File: src/rtl/multicycle_control_fsm.sv
// rtl/multicycle_control_fsm.sv - multicycle MIPS sequencing controller with memory handshake and retire counter
module multicycle_control_fsm #(
    parameter int COUNT_WIDTH     = 32,
    parameter bit HALT_ON_ILLEGAL = 1'b1
) (
    input  logic                   clock,
    input  logic                   reset_n,
    input  logic [5:0]             opcode,
    input  logic [5:0]             funct,
    input  logic                   zero,
    input  logic                   memReady,
    output logic                   memReq,
    output logic                   memWrite,
    output logic                   IorD,
    output logic                   IRWrite,
    output logic                   PCWrite,
    output logic [1:0]             PCSrc,
    output logic                   regWrite,
    output logic                   RegDst,
    output logic                   MemtoReg,
    output logic                   ALUSrcA,
    output logic [1:0]             ALUSrcB,
    output logic [4:0]             ALUControl,
    output logic [3:0]             state,
    output logic [COUNT_WIDTH-1:0] retired
);

    localparam logic [3:0] S_IDLE   = 4'd0;
    localparam logic [3:0] S_FETCH  = 4'd1;
    localparam logic [3:0] S_DECODE = 4'd2;
    localparam logic [3:0] S_MEMADR = 4'd3;
    localparam logic [3:0] S_MEMRD  = 4'd4;
    localparam logic [3:0] S_MEMWB  = 4'd5;
    localparam logic [3:0] S_MEMWR  = 4'd6;
    localparam logic [3:0] S_EXEC   = 4'd7;
    localparam logic [3:0] S_ALUWB  = 4'd8;
    localparam logic [3:0] S_BRANCH = 4'd9;
    localparam logic [3:0] S_ADDIEX = 4'd10;
    localparam logic [3:0] S_ADDIWB = 4'd11;
    localparam logic [3:0] S_JUMP   = 4'd12;
    localparam logic [3:0] S_HALT   = 4'd13;

    localparam logic [3:0] S_ILLEGAL = HALT_ON_ILLEGAL ? S_HALT : S_FETCH;

    localparam logic [5:0] OP_RTYPE = 6'b000000;
    localparam logic [5:0] OP_LW    = 6'b100011;
    localparam logic [5:0] OP_SW    = 6'b101011;
    localparam logic [5:0] OP_BEQ   = 6'b000100;
    localparam logic [5:0] OP_ADDI  = 6'b001000;
    localparam logic [5:0] OP_J     = 6'b000010;

    localparam logic [5:0] FN_ADD = 6'b100000;
    localparam logic [5:0] FN_SUB = 6'b100010;
    localparam logic [5:0] FN_AND = 6'b100100;
    localparam logic [5:0] FN_OR  = 6'b100101;
    localparam logic [5:0] FN_SLT = 6'b101010;

    localparam logic [4:0] ALU_ADD = 5'b00010;
    localparam logic [4:0] ALU_SUB = 5'b00110;
    localparam logic [4:0] ALU_AND = 5'b00000;
    localparam logic [4:0] ALU_OR  = 5'b00001;
    localparam logic [4:0] ALU_SLT = 5'b00111;

    logic [3:0]             state_q, state_d;
    logic [COUNT_WIDTH-1:0] retired_q, retired_d;
    logic                   retire;
    logic                   funct_legal;
    logic [4:0]             funct_alu;

    always_comb begin
        funct_legal = 1'b1;
        funct_alu   = 5'b00000;
        case (funct)
            FN_ADD:  funct_alu = ALU_ADD;
            FN_SUB:  funct_alu = ALU_SUB;
            FN_AND:  funct_alu = ALU_AND;
            FN_OR:   funct_alu = ALU_OR;
            FN_SLT:  funct_alu = ALU_SLT;
            default: funct_legal = 1'b0;
        endcase
    end

    always_ff @(posedge clock or negedge reset_n) begin
        if (!reset_n) begin
            state_q   <= S_IDLE;
            retired_q <= '0;
        end else begin
            state_q   <= state_d;
            retired_q <= retired_d;
        end
    end

    always_comb begin
        state_d = state_q;
        retire  = 1'b0;
        case (state_q)
            S_IDLE:   state_d = S_FETCH;
            S_FETCH:  if (memReady) state_d = S_DECODE;
            S_DECODE: begin
                case (opcode)
                    OP_LW, OP_SW: state_d = S_MEMADR;
                    OP_RTYPE:     state_d = S_EXEC;
                    OP_BEQ:       state_d = S_BRANCH;
                    OP_ADDI:      state_d = S_ADDIEX;
                    OP_J:         state_d = S_JUMP;
                    default:      state_d = S_ILLEGAL;
                endcase
            end
            // IR still holds lw or sw here, so the opcode alone picks the access type
            S_MEMADR: state_d = (opcode == OP_SW) ? S_MEMWR : S_MEMRD;
            S_MEMRD:  if (memReady) state_d = S_MEMWB;
            S_MEMWR: begin
                if (memReady) begin
                    state_d = S_FETCH;
                    retire  = 1'b1;
                end
            end
            S_EXEC:   state_d = funct_legal ? S_ALUWB : S_ILLEGAL;
            S_ADDIEX: state_d = S_ADDIWB;
            S_MEMWB, S_ALUWB, S_ADDIWB, S_BRANCH, S_JUMP: begin
                state_d = S_FETCH;
                retire  = 1'b1;
            end
            S_HALT:   state_d = S_HALT;
            default:  state_d = S_IDLE;
        endcase
    end

    assign retired_d = retire ? retired_q + COUNT_WIDTH'(1) : retired_q;

    always_comb begin
        memReq     = 1'b0;
        memWrite   = 1'b0;
        IorD       = 1'b0;
        IRWrite    = 1'b0;
        PCWrite    = 1'b0;
        PCSrc      = 2'b00;
        regWrite   = 1'b0;
        RegDst     = 1'b0;
        MemtoReg   = 1'b0;
        ALUSrcA    = 1'b0;
        ALUSrcB    = 2'b00;
        ALUControl = 5'b00000;
        case (state_q)
            S_FETCH: begin
                memReq     = 1'b1;
                ALUSrcB    = 2'b01;
                ALUControl = ALU_ADD;
                IRWrite    = memReady;
                PCWrite    = memReady;
            end
            S_DECODE: begin
                ALUSrcB    = 2'b11;
                ALUControl = ALU_ADD;
            end
            S_MEMADR, S_ADDIEX: begin
                ALUSrcA    = 1'b1;
                ALUSrcB    = 2'b10;
                ALUControl = ALU_ADD;
            end
            S_MEMRD: begin
                memReq = 1'b1;
                IorD   = 1'b1;
            end
            S_MEMWB: begin
                regWrite = 1'b1;
                MemtoReg = 1'b1;
            end
            S_MEMWR: begin
                memReq   = 1'b1;
                memWrite = 1'b1;
                IorD     = 1'b1;
            end
            S_EXEC: begin
                ALUSrcA    = 1'b1;
                ALUControl = funct_alu;
            end
            S_ALUWB: begin
                regWrite = 1'b1;
                RegDst   = 1'b1;
            end
            S_ADDIWB: regWrite = 1'b1;
            S_BRANCH: begin
                ALUSrcA    = 1'b1;
                ALUControl = ALU_SUB;
                PCSrc      = 2'b01;
                PCWrite    = zero;
            end
            S_JUMP: begin
                PCSrc   = 2'b10;
                PCWrite = 1'b1;
            end
            default: ;
        endcase
    end

    assign state   = state_q;
    assign retired = retired_q;

endmodule
File: config.mk
export PLATFORM = ihp-sg13g2
export DESIGN_NAME = multicycle_control_fsm
export DESIGN_NICKNAME = d
export VERILOG_FILES = /design/src/rtl/multicycle_control_fsm.sv
export SDC_FILE = /design/constraint.sdc
export NUM_CORES = 1
export LEC_CHECK = 0
export BUFFER_PORTS_ARGS = -buffer_cell sg13g2_buf_4
export CAP_MARGIN = 20
export CORE_MARGIN = 18
export CORE_UTILIZATION = 50
export DETAILED_ROUTE_END_ITERATION = 10
export PLACE_DENSITY_LB_ADDON = 0.2
export SETUP_SLACK_MARGIN = 0.02
export SYNTH_ARGS = -nofsm -noshare
export SYNTH_HDL_FRONTEND = slang
export SYNTH_SLANG_ARGS = --single-unit
File: constraint.sdc
create_clock -name clock -period 1.8 [get_ports clock]
set_input_delay 0.54 -clock clock [delete_from_list [all_inputs] [get_ports clock]]
set_output_delay 0.54 -clock clock [all_outputs]
set_load 0.1 [all_outputs]
# Yosys cells after proc, flatten, opt, wreduce, memory -nomap -nowiden
# Index checks and enable logic that the tools add are counted.
# totals
elab_cells	65
in_bits	16
regBits	36
# classes
reduce_logical	13
addsub	1
mux	23
n_eq_ne	26
# op_table
cell	n
6-bit == test, second input constant	7
4-bit one-hot mux with 9 select lines	1
32-bit by 1-bit adder with 32-bit output, second input constant	1
4-bit == test, second input constant	6
4-bit one-hot mux with 5 select lines	1
4-bit by 3-bit == test with 1-bit output, second input constant	4
5-bit one-hot mux with 3 select lines	1
4-bit 2-to-1 mux	3
3-bit one-hot mux with 4 select lines	1
1-bit 2-to-1 mux	10
5-bit OR reduction	2
4-bit by 2-bit == test with 1-bit output, second input constant	2
4-bit OR reduction	2
6-bit by 2-bit == test with 1-bit output, second input constant	1
6-bit by 3-bit == test with 1-bit output, second input constant	1
6-bit by 4-bit == test with 1-bit output, second input constant	1
6-bit zero test	1
2-bit != test, second input constant	3
2-bit one-hot mux with 3 select lines	1
2-bit OR reduction	3
3-bit OR reduction	2
6-bit OR reduction	1
4-bit by 1-bit == test with 1-bit output, second input constant	1
4-bit zero test	1
6 further kinds	6

# Longest topological paths before layout
# Gate-level depths: netlist of run 1.
# depth
depth_word	5
mapped_depth	8
depth_no_buf	5

# Least setup slack after synthesis of run 1
# Ideal clock, no wire load.
# synth_path
path_type	register to output
start	reg state_q[0] (netlist: state[0])
end	out PCWrite
slack_ps	-1127
path_buffers	1
stages_incl_launch_ff	5
t_arrival_ps	2387
cell_sequence	dfrbpq_1 > buf_1 > nand2_1 > nor3_1 > nand2b_1
# synth_via
elab_chain_len	2
word_cells_on_any_way	4
cone_classes	eq/ne: 3; mux: 1
# synth_rtl
element	line	text
start: declaration	64	logic [3:0] state_q, state_d;
start signal: assignment	88	state_q <= state_d;
4-bit == test / 4-bit by 1-bit == test with 1-bit output (equally long branches)	144	case (state_q)
1-bit one-hot mux with 3 select lines (*)	144	
end: declaration	16	output logic PCWrite,
# Every way passes the cells marked *; elsewhere a longest branch is shown, timed or not.

# Final worst setup path of run 1
# layout_path
start	in funct[4]
end	out ALUControl[2]
# layout_via
elab_chain_len	3
word_cells_on_any_way	6
cone_classes	eq/ne: 4; mux: 2
# layout_rtl
element	line	text
start: declaration	9	input logic [5:0] funct,
6-bit == test	73	case (funct)
3-bit one-hot mux with 4 select lines (*)	73	
5-bit one-hot mux with 3 select lines (*)	144	
end: declaration	23	output logic [4:0] ALUControl,
# Marked as above.

==> key figures, run 1 <==
Status
  – Run status: finished, violations left
  – Violated checks: negative setup slack

Timing
  – Number of max-fanout violations in the final report: 0
  – Worst Max-Slew Pin Slew: 0.346 ns
  – Number of endpoints with negative hold slack in the final report: 0
  – Post-route clock skew: 0.00504 ns
  – # setup viols final: 3
  – Minimum clock period after layout: 1.85 ns
  – Fin Setup TNS: -0.103 ns
  – Worst setup margin: -0.0453 ns
  – Setup repair after global routing missed its margin: yes
  – Final count of pins violating max slew: 0
  – Share of the clock period used by the worst path after layout: 103%
  – Fmax: 542 MHz
  – Relative max-transition margin: 86.2%

Finish
  – Fraction of layout instances using a drive strength above 1: 32.7%
  – Total area of multi-input combinational cells: 2000 um^2
  – Diodes inserted: 0
  – Syn-to-layout area delta: 35.9%
  – Layout Utilization: 69.4%
  – Sequential cell area: 1770 um^2
  – Nets: 360
  – Layout fillers: 369

Pwr
  – Power Density: 729 nW/um^2
  – Peak supply drop: 7.87 mV
  – Leakage power: 187 nW

Route
  – Metal4 wirelength from detailed routing: 169 um
  – Number of DRC violations after detailed routing: 0
  – Routed via count: 2,001
  – Metal2 WL: 4850 um
  – First-pass DRT Iterations: 4
  – Wire length per cell after detailed routing: 23.6 um
  – Iteration-0 DRC count of the detailed router: 145
  – Overall routed net length: 8250 um
  – Metal3 wire length: 3240 um
  – Vias per cell: 5.73
  – Antenna-violating nets left: 0
  – Highest routed metal layer: Metal4

Logic synthesis
  – Share of the synthesized area in the top cell type: 45.0%
  – Top flip-flop cell by instance count after synthesis: sg13g2_dfrbpq_1
  – Yosys warns: 1
  – Combinational family with the most area after synthesis: simple AND/OR/NAND/NOR gates
  – Synthesized area per cell: 15.7 um^2
  – Post-synthesis mux area share: 0%
  – Top cell types by occurrence after synthesis: sg13g2_dfrbpq_1 (36), sg13g2_xor2_1 (22), sg13g2_nor3_1 (19)
  – Area fraction in and, or, nand and nor cells after synthesis: 28.0%
  – Dominant cells by area after synthesis: sg13g2_dfrbpq_1 (45%), sg13g2_xor2_1 (8.1%), sg13g2_xnor2_1 (4.8%), sg13g2_nor3_1 (4.4%), sg13g2_nor4_1 (3.9%)
  – Leading cell type by number of instances after synthesis: sg13g2_dfrbpq_1
  – Share of the synthesized area in compound gates (AO/OA/AOI/OAI): 7.68%
  – Proportion of synthesized chip area in sequential cells: 45.0%
  – Count of different cell masters after synthesis: 31
  – Leading area contributor after synthesis: sg13g2_dfrbpq_1
  – Gate count after technology mapping: 250
  – Area share of xor/xnor cells in the synthesized design: 13.0%
  – Number of register bits inferred by synthesis: 36
  – Syn Std Cell Area: 3920 um^2

Worst hold path
  – Endpoint of the worst hold-timing path: retired[31]
  – Worst min-delay path category: flip-flop to flip-flop
  – Worst hold path cell count: 1
  – Min-delay src: retired[31]

Clock tree
  – Maximum number of buffers from clock root to sink: 2
  – Clock insertion delay at the later pin of the skew report: 0.22 ns
  – Library cell used as clock root buffer: sg13g2_buf_4
  – Clock H-tree levels: 3
  – Register clock-pin slew on the reported worst setup and hold paths: 0.04 ns
  – Clock sink total: 36
  – TritonCTS clock tree: done
  – Number of CTS-inserted buffers: 9

Critical path
  – Register-to-Register Path Depth: 8
  – Setup Crit Path Kind: input pin to output port
  – Worst reg2reg startpoint: state[3]
  – Capturing element type of the critical path: output port
  – Arrival time at the worst endpoint: 1.31 ns
  – Setup slack of the most critical reg-to-reg path: 0.30 ns
  – Setup crit start kind: input pin
  – Largest fanout of any net on the critical path: 2
  – Required arrival time at the worst endpoint: 1.26 ns
  – Endpoint of the most critical register-to-register path: retired[31]

Floorplan
  – # rows: 23
  – Core Box Area: 7680 um^2
  – Number of well taps: 0
  – Horiz. Die Dim: 125 um
  – Y dimension of the die: 125 um
  – Top-Level Pins: 70
  – Initial standard-cell utilization of the core: 51.1%
  – Overall die area: 15,500 um^2

Placed design
  – GP Congestion: 0.490
  – Half-perimeter wire length of the detailed placement result: 6560 um
  – Total of buffers placed on input and output ports: 67

GRT
  – Initial antenna violation count: 0
  – GRT Overall Usage: 7.44%
  – Via count of the first global-routing pass: 2,012
  – Total global routing overflow: 0
  – First-pass GRT wire length: 13,000 um
  – Maximum number of pins on one net before global-route repair: 9

Run
  – Maxcap violations: 0
how the worst max path moves through the flow:
stage / from / to / slack [ns]
after floorplan: state[3] / PCWrite / -0.34
after global placement: funct[4] / ALUControl[2] / -0.09
after detailed placement: funct[4] / ALUControl[0] / -0.14
after CTS: funct[4] / ALUControl[0] / -0.06
after global routing: funct[4] / ALUControl[0] / -0.08
final: funct[4] / ALUControl[2] / -0.05
cell usage in the layout, fill, tap and decap left out, types with 4 or more instances in the layout:
master and n:
sg13g2_nor2b_1 6, sg13g2_buf_8 4, sg13g2_nand2b_1 6, sg13g2_dfrbpq_2 4, sg13g2_buf_2 7, sg13g2_xor2_1 22, sg13g2_nand2_1 11, sg13g2_buf_1 27
sg13g2_nor3_2 5, sg13g2_o21ai_1 10, sg13g2_a21oi_1 10, sg13g2_buf_4 71, sg13g2_nor2_1 13, sg13g2_xnor2_1 13, sg13g2_nand3_1 12, sg13g2_nand4_1 6
sg13g2_nor3_1 16, sg13g2_nor4_1 12, sg13g2_and2_1 4, sg13g2_inv_1 18, sg13g2_dfrbpq_1 32
flip-flops by register name, summed over array words and instances, names as in the netlist:
signal / count
retired: 32
state: 4
where the power goes:
| part | internal (mW) | total (mW) | switching [mW] |
|---|---|---|---|
| registers | 1.25 | 1.35 | 0.100 |
| clock network | 0.208 | 0.391 | 0.183 |
| logic | 0.649 | 2.14 | 1.49 |
| total | 2.11 | 3.89 | 1.78 |
layout make-up:
cell class	instances	share of cell area, %
Clock buffer	12	2.86
Clock inverter	4	0.408
Inverter	17	1.84
Multi-Input combinational cell	180	37.5
Sequential cell	36	33.2
Tie cell	2	0.272
Timing Repair Buffer	98	24.0
logic make-up (layout without fill, tap and decap cells):
family | Yosys count | in the layout
AO/OA/AOI/OAI | 30 | 30
XOR/XNOR | 35 | 35
buffers and inverters | 33 | 131
flip-flops | 36 | 36
other | 1 | 2
AND/OR/NAND/NOR | 115 | 115
critical path, cell delays in order:
cell and delay (ns):
sg13g2_buf_8 0.06, sg13g2_nand2b_2 0.11, sg13g2_buf_2 0.09, sg13g2_nor3_2 0.09
sg13g2_nand4_1 0.12, sg13g2_o21ai_1 0.06, sg13g2_and2_2 0.14, sg13g2_buf_16 0.09
routing by layer:
layer	vias up	global-route usage [%]
Metal2	886	21.5
Metal5	-	0
Metal1	1077	-
Metal4	0	0
Metal3	38	9.80
metrics by stage:
step	std cells	hold slack, ns	power, mW	setup slack, ns	area, um^2
4_1_cts	347	0.283	3.87	-0.0583	5280
3_3_place_gp	330	0.271	3.42	-0.0944	5010
3_5_place_dp	330	0.273	3.43	-0.141	5010
2_1_floorplan	251	0.543	2.97	-0.336	4050
6_report	349	0.280	3.89	-0.0453	5330
5_1_grt	349	0.296	4.05	-0.0842	5330
repair_timing:
item                                    in CTS  in global routing
pin swaps                                    3                  3
setup buffers                                1                  2
hold buffers                                 0                  0
endpoints found under the setup margin       3                  8
resized for setup                            9                  9
No activity file was read; power rests on OpenSTA's default activity.
==> run 2: changes to the inputs <==
--- a/config.mk
+++ b/config.mk
@@ -11,6 +11,7 @@
 export CORE_UTILIZATION = 50
 export DETAILED_ROUTE_END_ITERATION = 10
 export PLACE_DENSITY_LB_ADDON = 0.2
+export REMOVE_ABC_BUFFERS = 1
 export SETUP_SLACK_MARGIN = 0.02
 export SYNTH_ARGS = -nofsm -noshare
 export SYNTH_HDL_FRONTEND = slang
==> run 2 against run 1 <==
Compared with the run above: the flow still finishes with violations (negative setup slack); first-iteration DRC count down 38%; design area down 1.6%; wire length about the same; maximum frequency up 1.4%; critical endpoint unchanged.
==> key figures, run 2 (synthesis results as in run 1) <==
Timing
  – Fin Setup TNS: -0.0474 ns
  – Minimum clock period after layout: 1.82 ns
  – Share of the clock period used by the worst path after layout: 101%
  – Setup repair after global routing missed its margin: yes
  – Worst Max-Slew Pin Slew: 0.297 ns
  – Worst Hold Margin: 0.278 ns
  – Relative max-transition margin: 88.2%
  – # setup viols final: 3
  – Fmax: 549 MHz
  – Worst setup margin: -0.0206 ns
  – Number of endpoints with negative hold slack in the final report: 0
  – Post-route clock skew: 0.00562 ns
  – Final count of pins violating max slew: 0
  – Number of max-fanout violations in the final report: 0

Route
  – Routed via count: 2,007
  – Highest routed metal layer: Metal4
  – Iteration-0 DRC count of the detailed router: 90
  – Antenna-violating nets left: 0
  – First-pass DRT Iterations: 4
  – Overall routed net length: 8250 um
  – Metal2 WL: 4750 um
  – Metal3 wire length: 3290 um
  – Vias per cell: 5.80
  – Wire length per cell after detailed routing: 23.8 um
  – Metal4 wirelength from detailed routing: 211 um
  – Number of DRC violations after detailed routing: 0

Clock tree
  – Number of CTS-inserted buffers: 9
  – Register clock-pin slew on the reported worst setup and hold paths: 0.04 ns
  – TritonCTS clock tree: done
  – Library cell used as clock root buffer: sg13g2_buf_4
  – Clock H-tree levels: 3
  – Maximum number of buffers from clock root to sink: 2
  – Clock sink total: 36
  – Clock insertion delay at the later pin of the skew report: 0.23 ns
  – # hold bufs at CTS: 0

Pwr
  – Power share of the combinational group: 55.4%
  – Portion of total power attributed to sequential cells: 34.8%
  – Peak supply drop: 11.7 mV
  – Power Density: 729 nW/um^2
  – Total power consumption of the routed design: 3.83 mW
  – Leakage power: 188 nW
  – Sw power: 1.77 mW
  – Proportion of power drawn by the clock network: 9.8%
  – Switching share of total power: 46.2%
  – Int Pwr: 2.06 mW

Floorplan
  – Horiz. Die Dim: 125 um
  – Initial standard-cell utilization of the core: 51.1%
  – Core Box Area: 7680 um^2
  – Top-Level Pins: 70
  – Number of well taps: 0
  – # rows: 23
  – Y dimension of the die: 125 um
  – Overall die area: 15,500 um^2

Finish
  – Top library cells by usage in the layout, fill and taps aside: sg13g2_buf_4 (71), sg13g2_dfrbpq_1 (36), sg13g2_buf_1 (26), sg13g2_xor2_1 (22), sg13g2_inv_1 (21)
  – Count of placed standard cells in the final layout, fillers left out: 346
  – Largest register FFs: 32
  – Fraction of layout instances using a drive strength above 1: 28.6%
  – Diodes inserted: 0
  – Nets: 360
  – Most common cell after layout, fill and taps aside: sg13g2_buf_4
  – Syn-to-layout area delta: 33.8%

Critical path
  – Setup crit start kind: input pin
  – Worst reg2reg startpoint: state[0]
  – Critical path origin: funct[4]
  – Required arrival time at the worst endpoint: 1.26 ns
  – Endpoint of the most critical register-to-register path: retired[20]
  – Setup slack of the most critical reg-to-reg path: 0.33 ns
  – Setup Crit Path Kind: input pin to output port
  – Capturing element type of the critical path: output port
  – Worst path top cell family by delay: simple AND/OR/NAND/NOR gates
  – Crit path depth: 7
  – Largest fanout of any net on the critical path: 3
  – Register-to-Register Path Depth: 7
  – Slowest stage cell, crit path: sg13g2_nand4_1
  – Peak per-stage delay on the critical path: 0.14 ns
  – Arrival time at the worst endpoint: 1.28 ns
  – Worst-path cell chain: buf_8, nand2b_2, nor3_2, nand4_1, o21ai_1, and2_1, buf_8
  – CP most frequent cell: sg13g2_buf_8
  – Worst Setup EP: ALUControl[2]
  – Total buffers and inverters traversed by the critical path: 2

GRT
  – Maximum number of pins on one net before global-route repair: 9
  – Total global routing overflow: 0
  – First-pass GRT wire length: 13,000 um
  – Initial antenna violation count: 0
  – GRT Overall Usage: 7.44%
  – Via count of the first global-routing pass: 2,046

Status
  – Run status: finished, violations left
  – Violated checks: negative setup slack

Placed design
  – Total of buffers placed on input and output ports: 67
  – GP Congestion: 0.549
  – Half-perimeter wire length of the detailed placement result: 6550 um
  – Number of cells in the design after placement: 332

Run
  – Maxcap violations: 0

Worst hold path
  – Worst min-delay path category: flip-flop to flip-flop
[run 2: layer usage]
layer,global-route usage (%),vias to the layer above
Metal4,0,0
Metal3,10.2,48
Metal1,-,1075
Metal2,21.0,884
Metal5,0,-
[run 2: how the worst min path moves through the flow]
stage,depth (start not counted),endpoint,start,slack [ns]
floorplan,1,retired[31],retired[31],0.54
global placement,1,retired[31],retired[31],0.27
detailed placement,1,retired[31],retired[31],0.27
CTS,1,retired[31],retired[31],0.28
global route,1,retired[21],retired[21],0.31
finish,1,retired[31],retired[31],0.28
[run 2: worst register-to-register path: cells and delay by family, from the launching register on]
family                 cells  stage delay (ns)
AO/OA/AOI/OAI              2             0.28
XOR/XNOR                   1             0.13
buffers and inverters      2             0.34
flip-flops                 1             0.25
AND/OR/NAND/NOR            2             0.35
[run 2: stage by stage]
step	util, %	setup WS, ns	cell area (um^2)
floorplan	-	-1.20	3780
global placement	64.7	-0.0903	4970
detailed placement	64.7	-0.132	4970
CTS	67.6	-0.0584	5190
global route	68.3	-0.0831	5250
finish	68.3	-0.0206	5250
[run 2: layout make-up]
cell class	instances	area [um^2]
fillers	388	2430
multi-input cells	180	1970
flip-flops and latches	36	1760
repair buffers	98	1250
clock buffers	9	131
inverters	17	92.5
clock inverters	4	21.8
tie cells	2	14.5
[run 2: timing repair]
item                                    4_1_cts  5_1_grt
pin swaps                                     2        4
endpoints found under the setup margin        3        9
gates resized for setup                       7       12
setup buffers                                 1        0
[run 2: power groups by stage]
stage                     logic, mW  registers, mW  clock network (mW)
after floorplan                1.00           1.81                   0
after global placement         2.04           1.34                   0
after detailed placement       2.05           1.34                   0
after CTS                      2.09           1.33               0.383
after global routing           2.22           1.35               0.415
final                          2.12           1.33               0.374
==> run 3: changes to the inputs <==
--- a/config.mk
+++ b/config.mk
@@ -7,8 +7,10 @@
 export LEC_CHECK = 0
 export BUFFER_PORTS_ARGS = -buffer_cell sg13g2_buf_4
 export CAP_MARGIN = 20
+export CELL_PAD_IN_SITES_DETAIL_PLACEMENT = 1
+export CELL_PAD_IN_SITES_GLOBAL_PLACEMENT = 2
 export CORE_MARGIN = 18
-export CORE_UTILIZATION = 50
+export CORE_UTILIZATION = 33
 export DETAILED_ROUTE_END_ITERATION = 10
 export PLACE_DENSITY_LB_ADDON = 0.2
 export REMOVE_ABC_BUFFERS = 1
==> run 3 against run 2 <==
Compared with the run above: the run still ends with negative setup slack unresolved; critical path depth up 1; die area up 36%; global-route usage down 1.5 points; via count up 3.9%; largest power group unchanged; highest routed layer unchanged.
==> key figures, run 3 (synthesis results as in run 1) <==
Timing
  – Relative max-transition margin: 91.0%
  – # setup viols final: 4
  – Worst setup margin: -0.0591 ns
  – Minimum clock period after layout: 1.86 ns
  – Post-route clock skew: 0.00236 ns
  – Worst Hold Margin: 0.283 ns
  – Share of the clock period used by the worst path after layout: 103%
  – Worst Max-Slew Pin Slew: 0.227 ns
  – Setup repair after global routing missed its margin: yes
  – Number of max-fanout violations in the final report: 0
  – Number of endpoints with negative hold slack in the final report: 0
  – Fin Setup TNS: -0.143 ns
  – Fmax: 538 MHz
  – Final count of pins violating max slew: 0

GRT
  – First-pass GRT wire length: 14,500 um
  – GRT Overall Usage: 5.90%
  – Initial antenna violation count: 0
  – Maximum number of pins on one net before global-route repair: 9
  – Via count of the first global-routing pass: 2,293
  – Total global routing overflow: 0

Route
  – Vias per cell: 5.76
  – Routed via count: 2,085
  – Wire length per cell after detailed routing: 24.9 um
  – Iteration-0 DRC count of the detailed router: 64
  – Antenna-violating nets left: 0
  – Number of DRC violations after detailed routing: 0
  – First-pass DRT Iterations: 4
  – Overall routed net length: 9020 um

Critical path
  – Setup Crit Path Kind: input pin to output port
  – Capturing element type of the critical path: output port
  – Required arrival time at the worst endpoint: 1.26 ns
  – Setup slack of the most critical reg-to-reg path: 0.31 ns
  – Worst reg2reg startpoint: state[0]
  – Endpoint of the most critical register-to-register path: retired[28]
  – Largest fanout of any net on the critical path: 3
  – Register-to-Register Path Depth: 8
  – Setup crit start kind: input pin
  – Arrival time at the worst endpoint: 1.32 ns

Worst hold path
  – Endpoint of the worst hold-timing path: retired[31]
  – Worst min-delay path category: flip-flop to flip-flop
  – Worst hold path cell count: 1
  – Min-delay src: retired[31]

Finish
  – Most common cell after layout, fill and taps aside: sg13g2_buf_4
  – Layout fillers: 807
  – Fraction of layout instances using a drive strength above 1: 26.5%
  – Largest register FFs: 32
  – Syn-to-layout area delta: 36.5%
  – Layout Utilization: 46.6%
  – Diodes inserted: 0
  – Nets: 376
  – Count of placed standard cells in the final layout, fillers left out: 362
  – Top library cells by usage in the layout, fill and taps aside: sg13g2_buf_4 (71), sg13g2_buf_1 (44), sg13g2_dfrbpq_1 (35), sg13g2_xor2_1 (22), sg13g2_inv_1 (21)

Clock tree
  – Clock sink total: 36
  – Number of CTS-inserted buffers: 9
  – Clock insertion delay at the later pin of the skew report: 0.22 ns
  – Maximum number of buffers from clock root to sink: 2
  – Clock H-tree levels: 3
  – Register clock-pin slew on the reported worst setup and hold paths: 0.04 ns
  – Library cell used as clock root buffer: sg13g2_buf_4
  – # hold bufs at CTS: 0
  – TritonCTS clock tree: done

Floorplan
  – # rows: 28
  – Core Box Area: 11,500 um^2
  – Horiz. Die Dim: 145 um
  – Number of well taps: 0
  – Overall die area: 21,000 um^2
  – Initial standard-cell utilization of the core: 34.2%
  – Y dimension of the die: 145 um
  – Top-Level Pins: 70

Placed design
  – Half-perimeter wire length of the detailed placement result: 7140 um
  – Total of buffers placed on input and output ports: 67
  – Setup slack at placement: -0.0899 ns
  – GP Congestion: 0.524
  – Number of cells in the design after placement: 335

Pwr
  – Power Density: 717 nW/um^2
  – Peak supply drop: 8.40 mV
  – Leakage power: 384 nW

Status
  – Run status: finished, violations left
  – Violated checks: negative setup slack

Run
  – Maxcap violations: 0
-- run 3: final cells by class --
| type | count | area [um^2] | area share (%) |
|---|---|---|---|
| clock inverters | 4 | 21.8 | 0.407 |
| inverters | 17 | 92.5 | 1.73 |
| multi-input cells | 180 | 1970 | 36.7 |
| clock buffers | 9 | 131 | 2.44 |
| tie cells | 2 | 14.5 | 0.271 |
| flip-flops and latches | 36 | 1770 | 33.0 |
| repair buffers | 114 | 1360 | 25.5 |
-- run 3: stage by stage --
| stage | area (um^2) | total power [mW] |
|---|---|---|
| 2_1_floorplan | 3780 | 2.81 |
| 3_3_place_gp | 4990 | 3.42 |
| 3_5_place_dp | 4990 | 3.43 |
| 4_1_cts | 5300 | 3.86 |
| 5_1_grt | 5360 | 4.03 |
| 6_report | 5360 | 3.84 |
-- run 3: layer usage --
layer	wire length, um	up-vias	GRT usage [%]
Metal1	-	1105	-
Metal2	5030	957	15.2
Metal3	3910	23	9.15
Metal4	81	0	0
Metal5	0	-	0
-- run 3: repair_timing --
item | 4_1_cts | 5_1_grt
setup endpoints to repair | 5 | 9
pin swaps | 3 | 6
setup buffers | 10 | 4
endpoints found under the hold margin | 0 | 0
gates resized for setup | 11 | 6
-- run 3: worst max path at each step --
stage / startpoint / to / slack, ns / depth (start not counted)
4_1_cts: funct[4] / ALUControl[1] / -0.04 / 7
5_1_grt: funct[4] / state[0] / -0.13 / 18
3_3_place_gp: funct[4] / ALUControl[1] / -0.08 / 7
2_1_floorplan: state[0] / PCWrite / -1.20 / 3
6_report: funct[4] / ALUControl[1] / -0.06 / 8
3_5_place_dp: funct[4] / ALUControl[1] / -0.09 / 7
-- run 3: power by group --
part | total (mW) | internal, mW | switching, mW
Sequential | 1.34 | 1.25 | 0.0937
Clock | 0.374 | 0.190 | 0.184
Combinational | 2.13 | 0.629 | 1.50
Total | 3.84 | 2.06 | 1.78
-- run 3: worst max-delay path, stage by stage --
cell	delay (ns)
sg13g2_buf_8	0.05
sg13g2_nand2b_2	0.10
sg13g2_buf_2	0.08
sg13g2_nor4_2	0.14
sg13g2_nand3_1	0.09
sg13g2_o21ai_1	0.05
sg13g2_a21o_1	0.14
sg13g2_buf_8	0.11
